==> config.mk <==
export PLATFORM = asap7
export DESIGN_NAME = minc_trace
export DESIGN_NICKNAME = d
export VERILOG_FILES = /design/src/rtl/minc_trace.sv
export SDC_FILE = /design/constraint.sdc
export NUM_CORES = 1
export LEC_CHECK = 0
export ABC_CLOCK_PERIOD_IN_PS = 240
export BUFFER_PORTS_ARGS = -buffer_cell BUFx2_ASAP7_75t_R
export CORE_UTILIZATION = 56
export CORNER = BC
export CTS_CLUSTER_DIAMETER = 25
export DETAILED_ROUTE_END_ITERATION = 10
export GPL_ROUTABILITY_DRIVEN = 0
export PLACE_DENSITY = 0.8
export SKIP_LAST_GASP = 1
export SLEW_MARGIN = 15
export SYNTH_ARGS = -nofsm -noshare
export SYNTH_HDL_FRONTEND = slang
export SYNTH_SLANG_ARGS = --single-unit
export TNS_END_PERCENT = 30
==> constraint.sdc <==
# times in ps, capacitances in fF
create_clock -name CLK -period 240 [get_ports CLK]
set_clock_uncertainty 10 [all_clocks]
set_input_delay 12 -clock CLK [delete_from_list [all_inputs] [get_ports CLK]]
set_output_delay 12 -clock CLK [all_outputs]
set_load 5 [all_outputs]
==> src/rtl/minc_trace.sv <==
// rtl/minc_trace.sv - execution-trace capture buffer with halt/timeout stop and show-ahead readout
// Optional: define MINC_TRACE_WRAP_EN for a circular buffer (keeps the last DEPTH samples).
module minc_trace #(
  parameter int W           = 8,
  parameter int DEPTH       = 16,
  parameter int TIMEOUT     = 256,
  parameter int HALT_CYCLES = 4
) (
  input  logic                     CLK,
  input  logic                     nRESET,
  input  logic [W-1:0]             pc_in,
  input  logic [W-1:0]             top_in,
  input  logic [W-1:0]             sp_in,
  input  logic                     arm,
  input  logic                     rd_en,
  output logic [3*W-1:0]           rd_data,
  output logic                     rd_valid,
  output logic [$clog2(DEPTH):0]   count,
  output logic [1:0]               state,
  output logic                     halted,
  output logic                     timeout,
  output logic                     overflow
);
  localparam int AW = $clog2(DEPTH);
  localparam int CW = (TIMEOUT > 1) ? $clog2(TIMEOUT) : 1;
  localparam int SW = $clog2(HALT_CYCLES + 1);

  typedef enum logic [1:0] {IDLE = 2'd0, CAPTURE = 2'd1, DONE = 2'd2} state_e;

  state_e          state_q, state_d;
  logic [AW-1:0]   wr_ptr_q, wr_ptr_d, rd_ptr_q, rd_ptr_d;
  logic [AW:0]     count_q, count_d;
  logic [CW-1:0]   cyc_q, cyc_d;
  logic [SW-1:0]   sc_q, sc_d;
  logic [W-1:0]    prev_pc_q, prev_pc_d;
  logic            halted_q, halted_d, timeout_q, timeout_d, overflow_q, overflow_d;
  logic            we;
  logic [3*W-1:0]  mem [DEPTH];

  always_ff @(posedge CLK or negedge nRESET) begin
    if (!nRESET) begin
      state_q    <= IDLE;
      wr_ptr_q   <= '0;
      rd_ptr_q   <= '0;
      count_q    <= '0;
      cyc_q      <= '0;
      sc_q       <= '0;
      prev_pc_q  <= '0;
      halted_q   <= 1'b0;
      timeout_q  <= 1'b0;
      overflow_q <= 1'b0;
    end else begin
      state_q    <= state_d;
      wr_ptr_q   <= wr_ptr_d;
      rd_ptr_q   <= rd_ptr_d;
      count_q    <= count_d;
      cyc_q      <= cyc_d;
      sc_q       <= sc_d;
      prev_pc_q  <= prev_pc_d;
      halted_q   <= halted_d;
      timeout_q  <= timeout_d;
      overflow_q <= overflow_d;
    end
  end

  // Trace RAM is deliberately not reset.
  always_ff @(posedge CLK) begin
    if (we) mem[wr_ptr_q] <= {pc_in, top_in, sp_in};
  end

  always_comb begin
    state_d    = state_q;
    wr_ptr_d   = wr_ptr_q;
    rd_ptr_d   = rd_ptr_q;
    count_d    = count_q;
    cyc_d      = cyc_q;
    sc_d       = sc_q;
    prev_pc_d  = prev_pc_q;
    halted_d   = halted_q;
    timeout_d  = timeout_q;
    overflow_d = overflow_q;
    we         = 1'b0;
    case (state_q)
      IDLE, DONE: begin
        if (arm) begin
          state_d    = CAPTURE;
          wr_ptr_d   = '0;
          rd_ptr_d   = '0;
          count_d    = '0;
          cyc_d      = '0;
          sc_d       = '0;
          halted_d   = 1'b0;
          timeout_d  = 1'b0;
          overflow_d = 1'b0;
        end else if (state_q == DONE && rd_en && count_q != '0) begin
          rd_ptr_d = rd_ptr_q + AW'(1);
          count_d  = count_q - (AW+1)'(1);
        end
      end
      CAPTURE: begin
        // The first capture cycle has no previous PC to compare against.
        sc_d      = (cyc_q != '0 && pc_in == prev_pc_q) ? sc_q + SW'(1) : '0;
        prev_pc_d = pc_in;
        cyc_d     = cyc_q + CW'(1);
        if (count_q == (AW+1)'(DEPTH)) begin
          overflow_d = 1'b1;
`ifdef MINC_TRACE_WRAP_EN
          we       = 1'b1;
          wr_ptr_d = wr_ptr_q + AW'(1);
          rd_ptr_d = rd_ptr_q + AW'(1);
`else
          we       = 1'b0;
`endif
        end else begin
          we       = 1'b1;
          wr_ptr_d = wr_ptr_q + AW'(1);
          count_d  = count_q + (AW+1)'(1);
        end
        if (sc_d == SW'(HALT_CYCLES)) halted_d = 1'b1;
        if (cyc_q == CW'(TIMEOUT - 1)) timeout_d = 1'b1;
        if (sc_d == SW'(HALT_CYCLES) || cyc_q == CW'(TIMEOUT - 1)) state_d = DONE;
      end
      default: state_d = IDLE;
    endcase
  end

  assign rd_valid = (state_q == DONE) && (count_q != '0);
  assign rd_data  = rd_valid ? mem[rd_ptr_q] : '0;
  assign count    = count_q;
  assign state    = state_q;
  assign halted   = halted_q;
  assign timeout  = timeout_q;
  assign overflow = overflow_q;
endmodule

# After elaboration in Yosys (flattened, before gate mapping)
# Memory sizes are Yosys's and may differ from the RTL's.
# Index checks and enable logic that the tools add are counted.
# word_totals
inputBits	28
ramBits	384
n_memories	1
reg_bits	37
# mem_list
name	words	width	read_ports	rd_clocked_by_memory_dff	wr	line_no	rtl
mem	16	24	1	0	1	38	logic [3*W-1:0] mem [DEPTH];
# classes
n_addsub	6
eq_ne	13
reduce_logical	19
n_mux	29
# ops
operator	n
two-way mux 24 bit	1
two-way mux 4 bit	4
one-hot mux 8 bit (2 select lines)	1
two-way mux 5 bit	3
AND reduction 3 bit	5
!= test 2 bit, second input constant	6
one-hot mux 5 bit (2 select lines)	1
adder 4 x 1 -> 4 bit, second input constant	2
adder 8 x 1 -> 8 bit, second input constant	1
== test 8 bit	1
== test 8 bit, second input constant	1
two-way mux 1 bit	8
two-way mux 8 bit	1
one-hot mux 4 bit (2 select lines)	1
nonzero test 8 bit	1
two-way mux 3 bit	2
one-hot mux 1 bit (2 select lines)	3
one-hot mux 3 bit (2 select lines)	1
AND reduction 2 bit	3
adder 5 x 1 -> 5 bit, second input constant	1
== test 5 bit, second input constant	1
nonzero test 5 bit	1
subtractor 5 x 1 -> 5 bit, second input constant	1
logical AND 1 bit	4
11 further kinds	13

# Logic depth before layout (Yosys ltp)
# Gate-level depths: netlist (run 1).
# logic_depth
word_depth	7
depth_mapped	8
mapped_depth_nobuf	5

# Worst setup path after synthesis (run 1)
# Ideal clock, no wire load.
# synth_path
path_type	reg2reg
startpoint	reg state_q[1], in the netlist state[1]
endpoint	mem mem[11][10] in the netlist's numbering
path_slack_ps	-0.8
stages_incl_launch_ff	7
setup_ps	7.1
required_time_ps	222.9
t_arrival_ps	223.7
path_cell_list	DFFASRHQNx1 -> INVx1 -> OR4x1 -> OR4x1 -> BUFx2 -> BUFx2 -> OA21x2
# synth_via
elab_chain_cells	4
# synth_lines
element	line_no	rtl
start: declaration	30	state_e state_q, state_d;
start signal: assignment	53	state_q <= state_d;
== test 2 x 1 -> 1 bit	83	case (state_q)
two-way mux 1 bit	83	
two-way mux 1 bit	68	if (we) mem[wr_ptr_q] <= {pc_in, top_in, sp_in};
two-way mux 1 bit (not written as such)	68	
end: declaration	38	
# No other way between the ends.

# Final worst setup path (run 1)
# layout_path
startpoint	reg rd_ptr_q[0]
endpoint	out rd_data[18]
# layout_via
elab_chain_cells	2
# layout_lines
element	line_no	rtl
start: declaration	31	logic [AW-1:0] wr_ptr_q, wr_ptr_d, rd_ptr_q, rd_ptr_d;
start signal: assignment	55	rd_ptr_q <= rd_ptr_d;
memory read (16 x 24 bit)	n/a	
two-way mux 24 bit	128	assign rd_data = rd_valid ? mem[rd_ptr_q] : '0;
end: declaration	16	output logic [3*W-1:0] rd_data,
# No other way between the ends.

==> summary.txt, run 1 <==
GRT Total Usage: 12.49%
R2R depth: 10
Peak supply drop: 11.53 mV
Num CTS Buffers: 22
Top post-synthesis cells by count: 384 x DFFHQNx1, 345 x NAND2x1, 317 x AO21x1, 252 x NOR2x1, 224 x INVx1
GRT Residual Overflow: 0
Final Hold Viols: 1
Setup crit start: rd_ptr_q[0]
Drt wl/cell: 2.426 µm
Final wirelength: 6633 µm
Core Rows: 84
Pwr Density: 43230 nW/µm²
Setup crit end: rd_data[18]
Initial Util: 56.57%
Failing checks: hold timing, setup timing
RSZ-0062 raised after global routing: true
Antenna Nets Post-Route: 0
Hpwl dp: 4048 µm
Worst-path fanout max: 20
Startpoint Class: flop
Via count: 21.49k
Fillers: 2516
Worst R2R End: mem[15][18]
# setup viols final: 141
Main synth FF type: DFFHQNx1
Slew HR: 59.45%
Drc violations: 0
Largest net degree at the start of global routing: 49
Clk pin slew, worst setup/hold paths: 26 ps
Post-DR vias/cell: 7.860
Synth top area share: 38.30%
Drt first pass iters: 4
Fin. max-slew vios: 0
Status: complete, but fails checks
Lkg Pwr: 217.9 nW
Syn Inst Count: 2341
# port buffers: 62
PnR worst setup slack: -70.69 ps
Req. time, crit path: 218 ps
FFs w/ async S/R, synth: 8.789%
Hold WC Path Type: input pin to flop
Syn Area/Cell: 0.1249 µm²
Layout Nets: 2579
Area delta synth->final: 13.39%
Synthesized cell area: 292.4 µm²
Starting DRC count in detailed routing: 502
Final period utilization: 129.5%
Leading area contributor after synthesis: DFFHQNx1
Core ar.: 516.8 µm²
Post-synthesis register bit count: 421
Worst-margin pin slew: 129.7 ps
ANT cells: 0
Design Area, Final: 331.5 µm²
Placed Cells: 2522
Worst skew pair latency: 71 ps
MaxCap Viol Count: 0
Die Width: 24.85 µm
Setup total negative slack: -2145 ps
# clock sinks: 421
Fin crit period: 310.7 ps
Worst EP arrival: 289 ps
H-tree depth: 1
CTS tree: built
Longest Clk Path Bufs: 3
Count leader, synth: DFFHQNx1
Synth area leaders: DFFHQNx1 38%, NAND2x1 10%, AO21x1 9.5%, OA211x2 7.8%, NOR2x1 7.5%
Multi-input logic area: 141.0 µm²
Post-synthesis sequential area ratio: 43.10%
Die height: 24.85 µm
Placement Setup Slack: 2.194 ps
Synth cell types: 32
Vias in the first global route: 19.09k
Setup Crit Path Kind: flop to output pin
Synth warn: 1
R2R setup slack: -13 ps
Fmax: 3219 MHz
I/O pins: 63
Die footprint: 617.5 µm²
First-pass GRT wire length: 10020 µm
Clock root buffer: BUFx8
Layout cell share with drive strength beyond 1: 30.59%
Worst hold slack: -0.1001 ps
Placed inst area: 301.8 µm²
Reg-to-Reg Start: state[1]
Cell Count, Final, Fillers Out: 2734
FF+latch area: 126.0 µm²
CP Capture Type: output pin
flip-flops by register name, summed over array words and instances, names as in the netlist, 2 cells and up:
name,cells
count,5
cyc_q,8
mem,384
prev_pc_q,8
rd_ptr_q,4
sc_q,3
state,2
wr_ptr_q,4
layout make-up:
cell class                      instances  share of cell area [%]
Sequential cell                       421                   38.01
Timing Repair Buffer                  358                   11.59
Clock buffer                           33                   2.674
Tap cell                              168                   1.478
Inverter                              224                   2.982
Multi-Input combinational cell       1486                   42.54
Timing Repair inverter                  1                 0.01319
Clock inverter                          6                  0.2243
Tie cell                               37                  0.4882
timing repair:
item                       CTS  global route
gates resized for setup     82            43
gates cloned                18             5
hold endpoints to repair   453             1
hold buffers               112             1
pin swaps                    2             9
setup endpoints to repair   25           124
setup buffers               14            24
per-layer routing:
| metal | global-route usage [%] | routed length [µm] |
|---|---|---|
| M7 | 0 | 0 |
| M3 | 26.77 | 3366 |
| M5 | 1.564 | 100 |
| M2 | 30.07 | 2302 |
| M6 | 0 | 0 |
| M4 | 1.970 | 864 |
metrics by stage:
step / util [%] / total power [W]
final: 64.14 / 0.01433
after global routing: 64.14 / 0.01471
after CTS: 63.23 / 0.01416
after detailed placement: 58.40 / 0.01176
after global placement: 58.40 / 0.01165
after floorplan: - / 0.01109
cell families (layout without fill, tap and decap cells):
family / count (synthesis) / after routing / share of synthesized area [%]
buf+inv: 433 / 622 / 8.906
other cells: 1 / 37 / 0.01496
flops: 421 / 421 / 43.10
compound gates: 686 / 686 / 23.59
xor+xnor: 9 / 9 / 0.4937
simple gates: 791 / 791 / 23.90
placed cells by master (no fill, tap or decap), drive strengths merged, types with 3 or more instances in the layout:
cell       instances
AND2              10
AND3              44
AND4              13
AND5               6
AO21             317
AO221              4
AO32               6
BUF              391
DFFASRHQN         37
DFFHQN           384
INV              230
NAND2            345
NOR2             252
OA21             151
OA211            196
OAI21              5
OR2                5
OR3              101
OR4               13
TIEHI             37
XNOR2              3
XOR2               6
critical path, stage by stage (launching register included):
cell and delay (ps):
DFFASRHQNx1 43, BUFx6f 18, BUFx12f 16, BUFx12f 20, NAND2x1 7, OA211x2 27, OR3x1 22, AO21x1 19
AND3x1 17, BUFx3 18
power by group:
group          switching, W  internal [W]  total, W  leakage, nW
registers           0.00100       0.00490   0.00590         63.6
clock network      0.000947       0.00105   0.00200         9.16
logic               0.00278       0.00365   0.00643          145
total               0.00473       0.00960    0.0143          218
worst min path at each step:
stage / start / end / slack, ps / cells after the start
3_5_place_dp: arm / state[0] / 26 / 2
3_3_place_gp: mem[6][4] / mem[6][4] / 25 / 1
4_1_cts: top_in[5] / mem[14][13] / 0.2 / 5
2_1_floorplan: nRESET / count[0] / -15 / 0
6_report: pc_in[0] / mem[8][16] / -0.1 / 5
5_1_grt: top_in[7] / mem[7][15] / 0.6 / 5
No activity file was read; power rests on OpenSTA's default activity.
==> run 2, diff against run 1 <==
- BUFFER_PORTS_ARGS: -buffer_cell BUFx2_ASAP7_75t_R -> unset
- CORE_UTILIZATION: 56 -> 57
- DONT_BUFFER_PORTS: unset -> 1
- GPL_ROUTABILITY_DRIVEN: 0 -> unset
==> run 2 against run 1 <==
- the run ends with setup timing unresolved
- fmax up 0.50%
- critical path depth fell by 3
- critical path type unchanged
- routed wire length rose by 1.2%
- utilization is 0.64 points higher
- first-iteration DRC count shrank 4.2%
- global-route usage is 0.37 points lower
- combinational power is 0.9% higher
- worst hold slack improved by 3.9 ps
- worst setup slack better by 1.6 ps
- sequential share of layout area is 0.44 points higher
- register-to-register slack worse by 3 ps
- clock power is 3% lower
==> summary.txt, run 2 (synthesis gave the netlist of run 1 again) <==
First-pass GRT wire length: 9667 µm
Worst hold slack: 3.847 ps
PnR worst setup slack: -69.14 ps
Top reg by flops: mem
DR WL M3: 3423 µm
Core ar.: 505.8 µm²
Fin. max-slew vios: 0
Antenna Nets Post-Route: 0
Largest registers: mem x384, cyc_q x8, prev_pc_q x8
Largest net degree at the start of global routing: 60
Psw: 0.004745 W
Die footprint: 607.5 µm²
Fmax: 3235 MHz
Setup Crit Path Kind: flop to output pin
Initial Util: 57.80%
Peak supply drop: 12.09 mV
Max reg flops: 384
Placement Setup Slack: -0.3007 ps
Seq pwr share: 41.2%
Layout Nets: 2531
Final wirelength: 6715 µm
Req. time, crit path: 218 ps
CP Capture Type: output pin
Setup crit end: rd_data[2]
Drt first pass iters: 4
R2R setup slack: -16 ps
FF+latch area: 126.0 µm²
Fin crit period: 309.1 ps
Die Width: 24.65 µm
Final period utilization: 128.8%
Design Area, Final: 327.7 µm²
Leading cell types in the layout, fill and taps excluded: 384 x DFFHQNx1, 342 x NAND2x1, 317 x AO21x1, 251 x NOR2x1, 222 x INVx1
I/O pins: 63
Hpwl dp: 3843 µm
Status: complete, but fails checks
DRT M2 WL: 2285 µm
# clock sinks: 421
Switching Fraction: 33.08%
Gate power share: 45.2%
GRT M4 Usage: 2.422%
RSZ-0062 raised after global routing: true
Num CTS Buffers: 22
M4 WL: 880 µm
Worst-path fanout max: 37
Global Route M2 Usage: 28.56%
Total internal power: 0.009599 W
Failing checks: setup timing
Setup crit start: rd_ptr_q[2]
# port buffers: 0
Clock root buffer: BUFx8
GRT Residual Overflow: 0
Hold WC Path Type: input pin to flop
Pwr Density: 43770 nW/µm²
Commonest non-fill, non-tap cell in the layout: DFFHQNx1
Drt wl/cell: 2.501 µm
Clk pin slew, worst setup/hold paths: 15 ps
Placed inst area: 295.3 µm²
Reg-to-Reg Start: count[3]
Die height: 24.65 µm
MaxCap Viol Count: 0
H-tree depth: 1
Core Rows: 83
Via count: 21.19k
Vias in the first global route: 18.41k
Routability congestion estimate: 0.5622
Startpoint Class: flop
Multi-input logic area: 142.0 µm²
Longest Clk Path Bufs: 3
Final Hold Viols: 0
Worst-margin pin slew: 124.6 ps
Starting DRC count in detailed routing: 481
Clock network power share: 13.6%
Slew HR: 61.06%
ANT cells: 0
Worst skew pair latency: 73 ps
Lkg Pwr: 211.4 nW
Fillers: 2373
Drc violations: 0
CTS tree: built
Post-DR vias/cell: 7.891
Worst EP arrival: 287 ps
R2R depth: 8
Area delta synth->final: 12.09%
Worst R2R End: mem[8][6]
Layout cell share with drive strength beyond 1: 30.09%
GRT busiest layer: M2
M3 global-route usage: 26.23%
# setup viols final: 89
GRT Total Usage: 12.12%
==> run 2: changes by cell type in the layout (fill, tap and decap cells not counted), moves of 3 or more <==
cell     before  now
AND3x1       40   20
AND3x2        3   18
AND3x4        1    6
BUFx12f      26   22
BUFx2       159  146
BUFx3       100   77
BUFx4f       19   14
BUFx6f       50   43
BUFx8         4    7
==> run 2: how the worst min path moves through the flow <==
stage                     slack (ps)      endpoint      start  cells past startpoint
after floorplan                  -15      count[0]     nRESET                      0
after global placement           -14        halted     nRESET                      0
after CTS                          1   mem[11][14]  top_in[6]                      5
after detailed placement         -14      cyc_q[3]     nRESET                      0
final                              4  prev_pc_q[7]   pc_in[7]                      5
after global routing               2   mem[15][14]  top_in[6]                      5
==> run 2: timing repair <==
action                                  4_1_cts  5_1_grt
setup buffers                                 0       35
gates resized for setup                      31       98
cloned                                        1       27
endpoints found under the setup margin       33      132
hold buffers                                143        0
pin swaps                                     0       32
endpoints found under the hold margin       458        0
==> run 2: stage by stage <==
stage	total power, W	cells	setup TNS, ps	util (%)
floorplan	0.01109	2377	0	-
global placement	0.01154	2439	0	58.38
detailed placement	0.01162	2439	-0.9143	58.38
CTS	0.01374	2623	-1554	62.56
global route	0.01473	2685	-1988	64.79
finish	0.01434	2685	-1795	64.79
==> run 2: power by group through the flow <==
stage                     Sequential, W  Combinational [W]  Clock, W
after global routing            0.00597            0.00674   0.00201
after detailed placement        0.00598            0.00564         0
after CTS                       0.00590            0.00590   0.00194
after global placement          0.00598            0.00556         0
final                           0.00591            0.00649   0.00194
after floorplan                 0.00587            0.00522         0
==> run 2: area by class of cell <==
cell class,count,area share (%)
Multi-Input combinational cell,1486,43.32
Sequential cell,421,38.45
Timing Repair Buffer,311,10.43
Inverter,224,2.998
Clock buffer,33,2.576
Tap cell,166,1.477
Tie cell,37,0.4938
Clock inverter,7,0.2536
==> run 2: worst max-delay path, stage by stage, from the launching register on <==
cell	delay [ps]
DFFASRHQNx1	53
INVx2	21
BUFx6f	25
OA211x2	39
OR3x1	21
AO21x1	19
AND3x4	26
==> run 2: per-layer routing <==
metal | vias up | share of wire (%)
M1 | 8016 | -
M2 | 11580 | 34
M3 | 1476 | 51
M4 | 108 | 13
M5 | 2 | 1.9
M6 | 0 | 0.015
M7 | - | 0
==> run 3, diff against run 2 <==
- ABC_AREA: unset -> 1
- CORE_UTILIZATION: 57 -> 58
- PLACE_DENSITY: 0.8 -> 0.81
- REMOVE_ABC_BUFFERS: unset -> 1
==> run 3 against run 2 <==
- the flow still finishes with violations (setup timing)
- worst hold slack got worse by 1.9 ps
- clock-buffer cell count grew 1
- utilization is essentially flat
- combinational power rose by 56%
- routed wire length up 28%
- worst setup slack worse by 7.3 ps
- clock power rose by 9%
- die area rose by 23%
- cell area increased by 25%
- sequential share of layout area is 7.8 points lower
- critical path depth is 1 lower
- via count increased by 25%
==> summary.txt, run 3 <==
Starting DRC count in detailed routing: 503
Synth area leaders: DFFHQNx1 30%, NOR2x1 17%, AOI21x1 13%, NAND2x1 10%, OA21x2 5.4%
Initial Util: 58.63%
Num CTS Buffers: 24
PnR worst setup slack: -76.43 ps
Vias in the first global route: 24.35k
Critical Path, Cell by Cell: BUFx6f > AOI21x1 > OAI21x1 > AOI21x1 > BUFx3
Synth warn: 1
Peak supply drop: 19.43 mV
I/O pins: 63
Clk pin slew, worst setup/hold paths: 15 ps
Top reg by flops: mem
# port buffers: 0
Largest registers: mem x384, cyc_q x8, prev_pc_q x8
Final Hold Viols: 0
GRT Total Usage: 13.73%
Core ar.: 634.6 µm²
Post-synthesis sequential area ratio: 33.87%
Final period utilization: 131.8%
Total internal power: 0.01002 W
# setup viols final: 33
Final core utilization: 64.76%
H-tree depth: 1
Post-DR vias/cell: 7.504
Clock network power share: 11.8%
Layout Nets: 3292
Drc violations: 0
Via count: 26.38k
Final wirelength: 8577 µm
Hpwl dp: 5374 µm
Core Rows: 93
Antenna Nets Post-Route: 0
Synth top area share: 30.10%
Status: complete, but fails checks
CP Capture Type: output pin
Placed inst area: 379.6 µm²
Startpoint Class: flop
Worst-margin pin slew: 210.3 ps
Lkg Pwr: 239.7 nW
Gate power share: 56.4%
Worst hold slack: 1.913 ps
Worst skew pair latency: 73 ps
# clock sinks: 421
Area delta synth->final: 10.46%
Design Area, Final: 410.9 µm²
Psw: 0.007820 W
Leading cell types in the layout, fill and taps excluded: 709 x NOR2x1, 418 x AOI21x1, 410 x NAND2x1, 384 x DFFHQNx1, 319 x INVx1
RSZ-0062 raised after global routing: true
Die footprint: 746.7 µm²
Layout cell share with drive strength beyond 1: 20.23%
Fin crit period: 316.4 ps
Req. time, crit path: 218 ps
ANT cells: 0
DR WL M3: 4524 µm
Largest net degree at the start of global routing: 50
CTS tree: built
Hold WC Path Type: input pin to flop
M4 WL: 1081 µm
Clock root buffer: BUFx8
Drt first pass iters: 4
Top post-synthesis cells by count: 712 x NOR2x1, 430 x NAND2x1, 418 x AOI21x1, 384 x DFFHQNx1, 327 x INVx1
Failing checks: setup timing
Synthesized cell area: 372.0 µm²
Worst EP arrival: 294 ps
Slowest cell on crit path: DFFASRHQNx1
Max reg flops: 384
Fin. max-slew vios: 0
CP bufs+invs: 2
Worst-path fanout max: 49
MaxCap Viol Count: 0
Largest stage delay, worst path: 49 ps
Die height: 27.33 µm
Setup Crit Path Kind: flop to output pin
FFs w/ async S/R, synth: 8.789%
Main synth FF type: DFFHQNx1
Longest Clk Path Bufs: 3
Slew HR: 34.28%
Syn Area/Cell: 0.1197 µm²
Count leader, synth: NOR2x1
CP top delay family: compound AO/OA/AOI/OAI gates
Placed Cells: 3285
Cell Count, Final, Fillers Out: 3515
Syn Inst Count: 3108
First-pass GRT wire length: 13080 µm
Synth cell types: 34
Routability congestion estimate: 0.5613
Leading area contributor after synthesis: DFFHQNx1
GRT Residual Overflow: 0
DRT M2 WL: 2846 µm
Post-synthesis register bit count: 421
Critical Path Most Common Cell: AOI21x1
Fmax: 3160 MHz
Switching Fraction: 43.84%
Seq pwr share: 31.8%
Die Width: 27.33 µm
Placement Setup Slack: 5.530 ps
Drt wl/cell: 2.440 µm
Pwr Density: 43410 nW/µm²
Commonest non-fill, non-tap cell in the layout: NOR2x1
## run 3: cell count changes after synthesis, moves of 19 or more
cell and delta:
NOR2x1 +460, AOI21x1 +417, AO21x1 -203, OA211x2 -196, INVx1 +103, OR3x1 -101, NOR3x1 +98, NAND2x1 +85
OAI21x1 +57, OA21x2 +46, AND3x1 -39, BUFx2 +24, NAND3x1 +19
## run 3: path summary, 6_finish.rpt
path                                endpoint   startpoint  depth (start not counted)  slack (ps)
worst max-delay path              rd_data[7]  rd_ptr_q[2]                          5         -76
worst min-delay path              mem[10][5]     sp_in[5]                          6           2
worst max register to register      count[4]     count[1]                         13         -11
worst min register to register    mem[11][4]   mem[11][4]                          3          33
max in group asynchronous       prev_pc_q[4]       nRESET                          6         176
min in group asynchronous        rd_ptr_q[1]       nRESET                          6           3
## run 3: timing repair
item,in CTS,in global routing
resized for setup,87,23
endpoints found under the hold margin,458,1
hold buffers,145,1
endpoints found under the setup margin,24,95
setup buffers,6,6
gates cloned,22,6
pin swaps,35,24
## run 3: layout make-up
cell class	count	area, µm²
Clock buffer	34	9.229
Multi-Input combinational cell	2093	212.1
Tap cell	233	6.794
Timing Repair Buffer	352	38.84
Timing Repair inverter	1	0.05832
Sequential cell	421	126.0
Tie cell	37	1.618
Fill cell	2988	223.6
Inverter	334	15.03
Clock inverter	10	1.283
## run 3: kinds of logic (layout without fill, tap and decap cells)
family | after synthesis | count (layout) | synth area share (%)
buffers and inverters | 594 | 731 | 9.531
and+or+nand+nor | 1282 | 1283 | 32.68
other | 1 | 37 | 0.01176
xor gates and xnor gates | 14 | 14 | 0.6035
DFF | 421 | 421 | 33.87
AOI/OAI and AO/OA | 796 | 796 | 23.31
## run 3: through the flow
stage                     setup TNS (ps)  power, W
final                              -1424   0.01784
after global placement                 0   0.01488
after floorplan                  -182147   0.01315
after global routing               -1600   0.01833
after detailed placement               0   0.01504
after CTS                          -1105   0.01765
## run 3: metal layers
layer  vias to the layer above  part of all wire, %  global-route usage [%]
M3                        1803                   53                   31.24
M4                         110                   13                   1.922
M2                       14520                   33                   31.46
M1                        9949                    -                       -
M7                           -                    0                       0
M6                           0                    0                       0
M5                           0                  1.4                   1.250
## run 3: worst min-delay path, stage by stage
cell    delay [ps]
BUFx2           10
BUFx2           12
BUFx2           12
BUFx2           30
NOR2x1          12
NOR2x1           7
## run 3: power groups by stage
stage	clock, W	sequential, W	combinational (W)
floorplan	0	0.00579	0.00736
global placement	0	0.00575	0.00912
detailed placement	0	0.00578	0.00927
CTS	0.00210	0.00568	0.00987
global route	0.00217	0.00573	0.0104
finish	0.00211	0.00568	0.0101
